$ cat config.mk
export PLATFORM = ihp-sg13g2
export DESIGN_NAME = pc_seq_ctrl
export DESIGN_NICKNAME = d
export VERILOG_FILES = /design/src/rtl/pc_seq_ctrl_pkg.sv /design/src/rtl/pc_seq_ctrl_pc_reg.sv /design/src/rtl/pc_seq_ctrl.sv
export SDC_FILE = /design/constraint.sdc
export NUM_CORES = 1
export LEC_CHECK = 0
export ABC_AREA = 1
export CAP_MARGIN = 10
export CORE_UTILIZATION = 61
export CTS_BUF_LIST = sg13g2_buf_16
export DETAILED_ROUTE_END_ITERATION = 16
export DONT_BUFFER_PORTS = 1
export PLACE_DENSITY = 0.93
export SLEW_MARGIN = 15
export SYNTH_ARGS = -nofsm -noshare
export SYNTH_HDL_FRONTEND = slang
export SYNTH_SLANG_ARGS = --single-unit
$ cat constraint.sdc
create_clock -name clk -period 5.2 [get_ports clk]
set_clock_uncertainty 0.15 [all_clocks]
set_input_delay 1.56 -clock clk [delete_from_list [all_inputs] [get_ports clk]]
set_output_delay 1.56 -clock clk [all_outputs]
set_load 0.01 [all_outputs]
$ cat src/rtl/pc_seq_ctrl_pkg.sv
// Shared encodings for the multi-cycle next-PC sequencer: NPC ops, instruction
// classes, FSM states and the per-cycle control bundle.
package pc_seq_ctrl_pkg;

    localparam int unsigned XLEN     = 32;
    localparam int unsigned NPC_OP_W = 2;
    localparam int unsigned CLS_W    = 3;
    localparam int unsigned STATE_W  = 3;

    localparam logic [XLEN-1:0] TEXT_BASE_ADDRESS = 32'h0000_3000;

    typedef enum logic [NPC_OP_W-1:0] {
        NPC_PLUS4    = 2'b00,
        NPC_BRANCH   = 2'b01,
        NPC_JUMP_IMM = 2'b10,
        NPC_JUMP_REG = 2'b11
    } npc_op_e;

    typedef enum logic [CLS_W-1:0] {
        CLS_ALU    = 3'd0,
        CLS_LOAD   = 3'd1,
        CLS_STORE  = 3'd2,
        CLS_BRANCH = 3'd3,
        CLS_J      = 3'd4,
        CLS_JAL    = 3'd5,
        CLS_JR     = 3'd6,
        CLS_HALT   = 3'd7
    } cls_e;

    typedef enum logic [STATE_W-1:0] {
        ST_FETCH  = 3'd0,
        ST_DECODE = 3'd1,
        ST_EXEC   = 3'd2,
        ST_MEM    = 3'd3,
        ST_WB     = 3'd4,
        ST_HALT   = 3'd5
    } state_e;

    // Strobes driven by the sequencer in a given cycle.
    typedef struct packed {
        npc_op_e npc_op;
        logic    pc_we;
        logic    ir_we;
        logic    imem_req;
        logic    dmem_req;
        logic    dmem_wr;
        logic    rf_we;
        logic    halted;
    } ctrl_t;

endpackage

$ cat src/rtl/pc_seq_ctrl_pc_reg.sv
// Architectural PC register: loads d on we, async reset to the text base.
module pc_seq_ctrl_pc_reg
    import pc_seq_ctrl_pkg::*;
#(
    parameter logic [XLEN-1:0] RESET_VAL = TEXT_BASE_ADDRESS
) (
    input  logic            clk,
    input  logic            rst,
    input  logic            we,
    input  logic [XLEN-1:0] d,
    output logic [XLEN-1:0] q
);

    always_ff @(posedge clk or posedge rst) begin
        if (rst) begin
            q <= RESET_VAL;
        end else if (we) begin
            q <= d;
        end
    end

endmodule

$ cat src/rtl/pc_seq_ctrl.sv
// Multi-cycle fetch/decode/exec/mem/wb sequencer owning the PC, the NPC op
// select, memory handshakes, write strobes and the retired-instruction count.
module pc_seq_ctrl
    import pc_seq_ctrl_pkg::*;
#(
    parameter logic [XLEN-1:0] TEXT_BASE = TEXT_BASE_ADDRESS
) (
    input  logic                clk,
    input  logic                rst,
    input  logic [XLEN-1:0]     npc,
    input  logic [CLS_W-1:0]    cls,
    input  logic                br_taken,
    input  logic                imem_ack,
    input  logic                dmem_ack,
    output logic [XLEN-1:0]     pc,
    output logic [NPC_OP_W-1:0] npc_op,
    output logic                pc_we,
    output logic                ir_we,
    output logic                imem_req,
    output logic                dmem_req,
    output logic                dmem_wr,
    output logic                rf_we,
    output logic                halted,
    output logic [XLEN-1:0]     instret
);

    state_e          state_q, state_d;
    cls_e            cls_q;
    cls_e            cls_in;
    npc_op_e         pend_q, pend_d;
    logic [XLEN-1:0] instret_q;
    ctrl_t           ctrl;

    assign cls_in = cls_e'(cls);

    // State register
    always_ff @(posedge clk or posedge rst) begin
        if (rst) begin
            state_q <= ST_FETCH;
        end else begin
            state_q <= state_d;
        end
    end

    // Next state and pending write-back NPC op
    always_comb begin
        state_d = state_q;
        pend_d  = pend_q;
        case (state_q)
            ST_FETCH: begin
                if (imem_ack) begin
                    state_d = ST_DECODE;
                end
            end
            ST_DECODE: begin
                case (cls_in)
                    CLS_J, CLS_JR: state_d = ST_FETCH;
                    CLS_JAL: begin
                        state_d = ST_WB;
                        pend_d  = NPC_JUMP_IMM;
                    end
                    CLS_HALT: state_d = ST_HALT;
                    default:  state_d = ST_EXEC;
                endcase
            end
            ST_EXEC: begin
                if (cls_q == CLS_BRANCH) begin
                    state_d = ST_FETCH;
                end else if (cls_q == CLS_LOAD || cls_q == CLS_STORE) begin
                    state_d = ST_MEM;
                end else begin
                    state_d = ST_WB;
                    pend_d  = NPC_PLUS4;
                end
            end
            ST_MEM: begin
                if (dmem_ack) begin
                    if (cls_q == CLS_STORE) begin
                        state_d = ST_FETCH;
                    end else begin
                        state_d = ST_WB;
                        pend_d  = NPC_PLUS4;
                    end
                end
            end
            ST_WB:   state_d = ST_FETCH;
            ST_HALT: state_d = ST_HALT;
            default: state_d = ST_FETCH;
        endcase
    end

    // Strobes decoded from state and this cycle's inputs; silent while in reset
    always_comb begin
        ctrl        = '0;
        ctrl.npc_op = NPC_PLUS4;
        if (!rst) begin
            case (state_q)
                ST_FETCH: begin
                    ctrl.imem_req = 1'b1;
                    ctrl.ir_we    = imem_ack;
                end
                ST_DECODE: begin
                    if (cls_in == CLS_J) begin
                        ctrl.npc_op = NPC_JUMP_IMM;
                        ctrl.pc_we  = 1'b1;
                    end else if (cls_in == CLS_JR) begin
                        ctrl.npc_op = NPC_JUMP_REG;
                        ctrl.pc_we  = 1'b1;
                    end
                end
                ST_EXEC: begin
                    if (cls_q == CLS_BRANCH) begin
                        ctrl.npc_op = br_taken ? NPC_BRANCH : NPC_PLUS4;
                        ctrl.pc_we  = 1'b1;
                    end
                end
                ST_MEM: begin
                    ctrl.dmem_req = 1'b1;
                    ctrl.dmem_wr  = (cls_q == CLS_STORE);
                    ctrl.pc_we    = dmem_ack && (cls_q == CLS_STORE);
                end
                ST_WB: begin
                    ctrl.rf_we  = 1'b1;
                    ctrl.npc_op = pend_q;
                    ctrl.pc_we  = 1'b1;
                end
                ST_HALT: ctrl.halted = 1'b1;
                default: ;
            endcase
        end
    end

    // Decoded class, pending op and retired-instruction counter
    always_ff @(posedge clk or posedge rst) begin
        if (rst) begin
            cls_q     <= CLS_ALU;
            pend_q    <= NPC_PLUS4;
            instret_q <= '0;
        end else begin
            if (state_q == ST_DECODE) begin
                cls_q <= cls_in;
            end
            pend_q <= pend_d;
            if (ctrl.pc_we) begin
                instret_q <= instret_q + XLEN'(1);
            end
        end
    end

    pc_seq_ctrl_pc_reg #(
        .RESET_VAL (TEXT_BASE)
    ) u_pc_reg (
        .clk (clk),
        .rst (rst),
        .we  (ctrl.pc_we),
        .d   (npc),
        .q   (pc)
    );

    assign npc_op   = ctrl.npc_op;
    assign pc_we    = ctrl.pc_we;
    assign ir_we    = ctrl.ir_we;
    assign imem_req = ctrl.imem_req;
    assign dmem_req = ctrl.dmem_req;
    assign dmem_wr  = ctrl.dmem_wr;
    assign rf_we    = ctrl.rf_we;
    assign halted   = ctrl.halted;
    assign instret  = instret_q;

endmodule

Yosys cells after proc, flatten, opt, wreduce, memory -nomap -nowiden
Cells that the tools add are included.
Storage, ports and cells
  logic and storage cells: 55
  register bits: 72
  output and inout bits: 73
Operators by class
  $add $sub $neg: 1
  equality and inequality tests: 18
  muxes and demuxes: 24
  reductions and logical operators: 7
Operators with widths (count)
  adder 32 x 1 -> 32 bit, second input constant: 1
  two-way mux 3 bit: 7
  equality test 3 bit, second input constant: 6
  two-way mux 2 bit: 8
  case mux 3 bit (5 select lines): 1
  equality test 3 x 2 -> 1 bit, second input constant: 4
  case mux 2 bit (3 select lines): 2
  != test 2 bit, second input constant: 5
  two-way mux 9 bit: 1
  case mux 3 bit (3 select lines): 1
  equality test 3 x 1 -> 1 bit, second input constant: 2
  AND reduction 6 bit: 1
  case mux 1 bit (4 select lines): 1
  logical NOT 3 bit: 1
  two-way mux 1 bit: 3
  nonzero test 3 bit: 1
  != test 2 x 1 -> 1 bit, second input constant: 1
  AND reduction 2 bit: 1
  OR reduction 2 bit: 1
  logical AND 1 bit: 1
  logical OR 1 bit: 1

Logic depth before layout (Yosys ltp)
Gate-level depths: netlist (run 1).
  depth in word-level cells: 5
  gate-level depth with buffers: 11

Hierarchy
A second synthesis (run 1) with hierarchy kept.
Second synthesis, totals
  cells, all modules: 364
  area total of the unflattened synthesis: 6412.1 um^2
Modules (own cells, without submodules)
  pc_seq_ctrl: cells an instance 223, area each 3616.1 um^2, instances 1, sequential area each 1910.6 um^2
  pc_seq_ctrl_pc_reg: cells an instance 141, area each 2796.0 um^2, instances 1, sequential area each 1567.6 um^2

Least setup slack after synthesis (run 1)
No wires, ideal clock.
  path type: input to output
  start point: input rst
  end point: output pc_we
  stages on the path: 3
  required time: 3.490 ns
  arrival: 3.064 ns
  path slack: 0.426 ns
  cells stage by stage: inv_1 > nand2_2 > inv_2
Between the ends
  longest elaborated chain between the ends: 1
RTL lines
  start, declared: line pc_seq_ctrl.sv:9  | input logic rst,
  two-way mux 9 bit: line pc_seq_ctrl.sv:96  | if (!rst) begin
  end, declared: line pc_seq_ctrl.sv:17  | output logic pc_we,
No other way between the ends.

Worst setup path in the final report (run 1)
  start point: input cls[0]
  end point: output pc_we
Between the ends
  longest elaborated chain between the ends: 5
  elaborated cells on any way between the ends: 6
  those cells by class: eq/ne (2); mux (4)
RTL lines
  start, declared: line pc_seq_ctrl.sv:11  | input logic [CLS_W-1:0] cls,
  equality test 3 bit: line pc_seq_ctrl.sv:106  | end else if (cls_in == CLS_JR) begin
  two-way mux 3 bit: line pc_seq_ctrl.sv:106
  two-way mux 3 bit (*): line pc_seq_ctrl.sv:103  | if (cls_in == CLS_J) begin
  case mux 1 bit (4 select lines) (*): line pc_seq_ctrl.sv:97  | case (state_q)
  two-way mux 9 bit (*): line pc_seq_ctrl.sv:96
Every way passes the cells marked *; elsewhere a longest branch is shown, timed or not.

==> results of run 1 <==
==> state kept, by name (all words and copies together) (netlist names) <==
name        cells
instret        32
u_pc_reg.q     32
cls_q           3
state_q         3
pend_q          1
==> power groups by stage <==
stage               Combinational (uW)  Sequential, uW  Clock, uW
global route                       255            1100        688
floorplan                          191            1050          0
detailed placement                 228            1090          0
CTS                                232            1090        666
global placement                   216            1080          0
finish                             231            1080        658
==> path summary, 6_finish.rpt <==
check                      cells past startpoint  slack [ns]           start             end
setup / recovery                               5        1.44          cls[0]           pc_we
hold / removal                                 2        0.15  u_pc_reg.q[13]  u_pc_reg.q[13]
setup reg to reg                              10        3.28      state_q[2]   u_pc_reg.q[3]
hold reg to reg                                2        0.15  u_pc_reg.q[13]  u_pc_reg.q[13]
max in group asynchronous                      5        2.53             rst   u_pc_reg.q[1]
min in group asynchronous                      2        1.59             rst       pend_q[1]
==> layout make-up <==
cell class                      instances  area (sq um)  share of cell area [%]
Clock inverter                          9          49.0                   0.749
Timing Repair Buffer                   18           131                    2.00
Sequential cell                        71          3480                    53.2
Multi-Input combinational cell        175          1950                    29.9
Clock buffer                           17           771                    11.8
Inverter                               28           156                    2.39
==> logic make-up after synthesis <==
| family | synth area share [%] |
|---|---|
| mux | 9.97 |
| buf+inv | 3.70 |
| compound gates | 3.38 |
| simple gates | 14.9 |
| xor+xnor | 6.43 |
| flops | 61.7 |
==> routing by layer <==
layer   up-vias  wire, microns
Metal5        -              0
Metal3       43           3890
Metal2      905           6080
Metal1     1051              -
Metal4        0            185
==> metrics by stage <==
stage	hold WS, ns	std cells	area, sq um
finish	0.145	318	6540
detailed placement	0.137	292	5720
CTS	0.144	318	6540
global placement	0.135	292	5720
global route	0.164	318	6540
floorplan	0.118	278	5640
==> layout by cell type, fill, tap and decap left out <==
cell	n
o21ai_1	8
buf_16	17
a221oi_1	1
nor2b_1	5
nor4_1	1
nor3_2	2
nand3b_1	1
nand2_2	1
buf_1	18
inv_2	2
nor2_1	24
a21oi_1	9
nand4_1	1
nor2_2	2
xor2_1	8
nand2_1	26
xnor2_1	17
nand2b_1	3
and2_1	1
and3_1	1
inv_1	35
nand3_1	23
dfrbpq_1	71
mux2_1	31
a22oi_1	2
nor3_1	8
==> critical path: cells and delay by family <==
kind / cells / cell delay [ns]
and+or+nand+nor: 3 / 0.38
buffers and inverters: 2 / 0.11
==> flow_metrics.tcl, run 1 <==
set metrics [dict create \
    core_sq_um 9030 \
    die_w_microns 131 \
    vias 1999 \
    io_pins 113 \
    p_leak_uw 0.212 \
    critPathMaxFanout 5 \
    wl_mm 10.2 \
    avgSynthCellArea_sq_um 20.3 \
    dpl.hpwl_mm 7.74 \
    drv_fanout 1 \
    crit_chain "inv_1 -> nand3_1 -> nand3_1 -> nand2_2 -> inv_2" \
    hold_path.class "flip-flop to flip-flop" \
    cts_tree "done" \
    synthFlopType "dfrbpq_1" \
    slew_viol_final 0 \
    cp-end-kind "output port" \
    initial_utilization_pct 62.5 \
    yosysSeqAreaShare_pct 61.7 \
    setup_viol 0 \
    slew_headroom_pct 86.7 \
    p_clk_share_pct 33.4 \
    first_global_vias 2084 \
    numCtsBuffers 17 \
    top_usage_layer "Metal2" \
    min_period_ns 3.76 \
    p_comb_share_pct 11.7 \
    synth_common_cells "dfrbpq_1 (71), mux2_1 (31), inv_1 (26), nand2_1 (26), nor2_1 (24)" \
    pwr-share-seq_pct 54.8 \
    worst_slack_ns 1.44 \
    use_metal3_pct 11.3 \
    synth_area_leaders "dfrbpq_1 (62%), mux2_1 (10%), xnor2_1 (4.4%)" \
    rsz0062_at_grt "false" \
    final_nets 351 \
    fin_tns_setup_ns 0 \
    ant_nets 0 \
    failed_checks "max-fanout violations" \
    netlist.top_cell.by_area "dfrbpq_1" \
    dr.first_iter.drc_count 105 \
    io_buffers 0 \
    die_area_sq_um 17200 \
    synth_top_area_share_pct 61.7 \
    worstSetupStartpointType "input pin" \
    dp_worst_setup_slack_ns 1.42 \
    worst_slew_pin_slew_ns 0.334 \
    ys_ff_latch 71 \
    avgViaCountPerCell 6.29 \
    maxCapViolCount 0 \
    cts_buffer_depth 2 \
    taps 0 \
    drt-wirelength-per-cell_microns 32.0 \
    postCtsHoldBufs 0 \
    gp_congestion 0.525 \
    cp.arrival_ns 2.05 \
    use_metal4_pct 0 \
    grt_pass1_wl_mm 15.5 \
    cts_setup_buffers 0 \
    num_rows 25 \
    drive_above_1_share_pct 7.55 \
    post-route-util_pct 72.4 \
    clock-sinks 71 \
    grt_use_metal2_pct 23.5 \
    yosysMostFrequentCell "dfrbpq_1" \
    finalPower_uw 1970 \
    overflow 0 \
    hold_viol_final 0 \
    path_class "input pin to output port" \
    area_growth_pct 15.9 \
    antenna_found_initial 0 \
    die_h_microns 131 \
    cp_slowest_stage_delay_ns 0.13 \
    clock_latency_ns 0.20 \
    antenna_cells 0 \
    synthesis.nets 318 \
    cts-root-buf "buf_16" \
    first_pass_iters 4 \
    required_ns 3.49 \
    p_sw_uw 408 \
    status "finished with violations" \
    path_clk_slew_ns 0.02 \
    sw_frac_of_total_pct 20.7 \
    cts_max_level 4 \
    synth_cells 278 \
    cts-resized-gates 0 \
    fmaxAchievable_mhz 266 \
    grt_max_degree 17 \
    fillers 350 \
    critPathMostFrequentCell "nand3_1" \
    yosys_warnings 1 \
    peakVddDrop_mv 1.87 \
    post_synth_num_cell_types 26 \
    finalCritPeriodShare_pct 72.3 \
    cpMaxStageDelayCell "nand3_1" \
    power_density_nw_per_um2 301 \
    drc 0 \
    netlist_area_sq_um 5640 \
    grt_use_total_pct 8.29 \
    p_int_uw 1560 \
]
Power figures use the tool's default switching activity.
==> inputs of run 2 (changes only) <==
--- a/config.mk
+++ b/config.mk
@@ -7,11 +7,11 @@
 export LEC_CHECK = 0
 export ABC_AREA = 1
 export CAP_MARGIN = 10
-export CORE_UTILIZATION = 61
+export CORE_UTILIZATION = 55
 export CTS_BUF_LIST = sg13g2_buf_16
 export DETAILED_ROUTE_END_ITERATION = 16
 export DONT_BUFFER_PORTS = 1
-export PLACE_DENSITY = 0.93
+export PLACE_DENSITY = 0.89
 export SLEW_MARGIN = 15
 export SYNTH_ARGS = -nofsm -noshare
 export SYNTH_HDL_FRONTEND = slang
==> constraint.sdc (replaced) <==
create_clock -name clk -period 3.3 [get_ports clk]
set_clock_uncertainty 0.15 [all_clocks]
set_input_delay 0.99 -clock clk [delete_from_list [all_inputs] [get_ports clk]]
set_output_delay 0.99 -clock clk [all_outputs]
set_load 0.01 [all_outputs]
==> flow_metrics.tcl, run 2 (synthesis results as in run 1) <==
set metrics [dict create \
    avgViaCountPerCell 6.30 \
    setup_viol 0 \
    cp-end-kind "output port" \
    crit_chain "inv_1 -> nand3_1 -> nand3_1 -> nand2_2 -> inv_2" \
    cts_tree "done" \
    startpoint "cls[0]" \
    metal2Wirelength_mm 6.02 \
    power_density_nw_per_um2 473 \
    drc 0 \
    fmaxAchievable_mhz 393 \
    cts_max_level 4 \
    maxCapViolCount 0 \
    first_global_vias 2046 \
    taps 0 \
    final_common_cell "dfrbpq_1" \
    first_pass_iters 4 \
    ff2ff_path_depth 11 \
    r2r_start "state_q[2]" \
    critPathMaxFanout 3 \
    cp.arrival_ns 1.40 \
    drt-wirelength-per-cell_microns 31.5 \
    slew_viol_final 0 \
    area_growth_pct 15.8 \
    clock-sinks 71 \
    dpl.hpwl_mm 8.04 \
    final_nets 350 \
    status "finished with violations" \
    cts_setup_buffers 0 \
    grt_use_total_pct 7.49 \
    clock_latency_ns 0.21 \
    drive_above_1_share_pct 7.89 \
    cts-root-buf "buf_16" \
    io_buffers 0 \
    gp_congestion 0.507 \
    min_period_ns 2.54 \
    slew_headroom_pct 90.5 \
    cp_num_cells 5 \
    initial_utilization_pct 56.9 \
    path_class "input pin to output port" \
    finalCritPeriodShare_pct 77.1 \
    worstSetupStartpointType "input pin" \
    cpMaxStageDelayCell "nand3_1" \
    required_ns 2.16 \
    crit_family "simple AND/OR/NAND/NOR gates" \
    core_sq_um 9910 \
    worst_slew_pin_slew_ns 0.238 \
    ant_nets 0 \
    final_cell_mix "dfrbpq_1 (71), inv_1 (34), mux2_1 (31)" \
    rsz0062_at_grt "false" \
    num_rows 26 \
    fin_tns_setup_ns 0 \
    grt_pass1_wl_mm 14.8 \
    wl_metal3_mm 3.73 \
    rrSetupSlack_ns 1.14 \
    overflow 0 \
    dr.first_iter.drc_count 84 \
    critPathMostFrequentCell "nand3_1" \
    path_clk_slew_ns 0.02 \
    die_w_microns 136 \
    failed_checks "max-fanout violations" \
    wl_metal4_microns 238 \
    hold_viol_final 0 \
    wl_mm 9.99 \
    numCtsBuffers 17 \
    crit_buf_inv 2 \
    hold_depth 2 \
    cp_slowest_stage_delay_ns 0.13 \
    cts_buffer_depth 2 \
    antenna_found_initial 0 \
    vias 1996 \
    worstHoldStart "u_pc_reg.q[12]" \
    drv_fanout 1 \
    p_leak_uw 0.261 \
    hold_path.class "flip-flop to flip-flop" \
    peakVddDrop_mv 2.88 \
    postCtsHoldBufs 0 \
    die_h_microns 136 \
    finalPower_uw 3090 \
    antenna_cells 0 \
    grt_max_degree 17 \
    io_pins 113 \
    die_area_sq_um 18600 \
    cts-resized-gates 0 \
]
## run 2: worst reg2reg max path, stage by stage (launching register included)
cell      delay (ns)
dfrbpq_1        0.20
inv_1           0.10
nand3_1         0.10
nor2_1          0.08
nor2_1          0.06
nand3_1         0.14
nand2_2         0.06
buf_1           0.19
buf_1           0.23
buf_1           0.24
buf_1           0.25
mux2_1          0.21
## run 2: layer usage
layer | vias up | GRT usage (%) | part of all wire, %
Metal1 | 1052 | - | -
Metal2 | 897 | 21.3 | 60
Metal3 | 47 | 10.0 | 37
Metal4 | 0 | 0 | 2.4
Metal5 | - | 0 | 0
## run 2: worst paths after layout
| kind | end |
|---|---|
| worst max-delay path | pc_we |
| worst min-delay path | u_pc_reg.q[12] |
| worst max register to register | u_pc_reg.q[20] |
| worst min register to register | u_pc_reg.q[12] |
| max in group asynchronous | instret[25] |
| min in group asynchronous | instret[21] |
## run 2: cell type report
class	count	area, sq um
repair buffers	17	123
fillers	447	3370
clock buffers	17	771
flip-flops and latches	71	3480
clock inverters	9	49.0
multi-input cells	175	1950
inverters	28	158
## run 2: per-stage QoR
stage | utilization [%] | cell area (sq um) | setup slack [ns] | cells | hold slack [ns]
2_1_floorplan | - | 5640 | 0.290 | 278 | 0.118
3_3_place_gp | 57.7 | 5710 | 0.644 | 291 | 0.131
3_5_place_dp | 57.7 | 5710 | 0.566 | 291 | 0.148
4_1_cts | 66.0 | 6530 | 0.745 | 317 | 0.156
5_1_grt | 66.0 | 6530 | 0.676 | 317 | 0.174
6_report | 66.0 | 6530 | 0.757 | 317 | 0.153
## run 2: where the power goes
part	switching [uW]	internal (uW)
combinational	171	186
clock	283	750
sequential	177	1520
total	631	2460
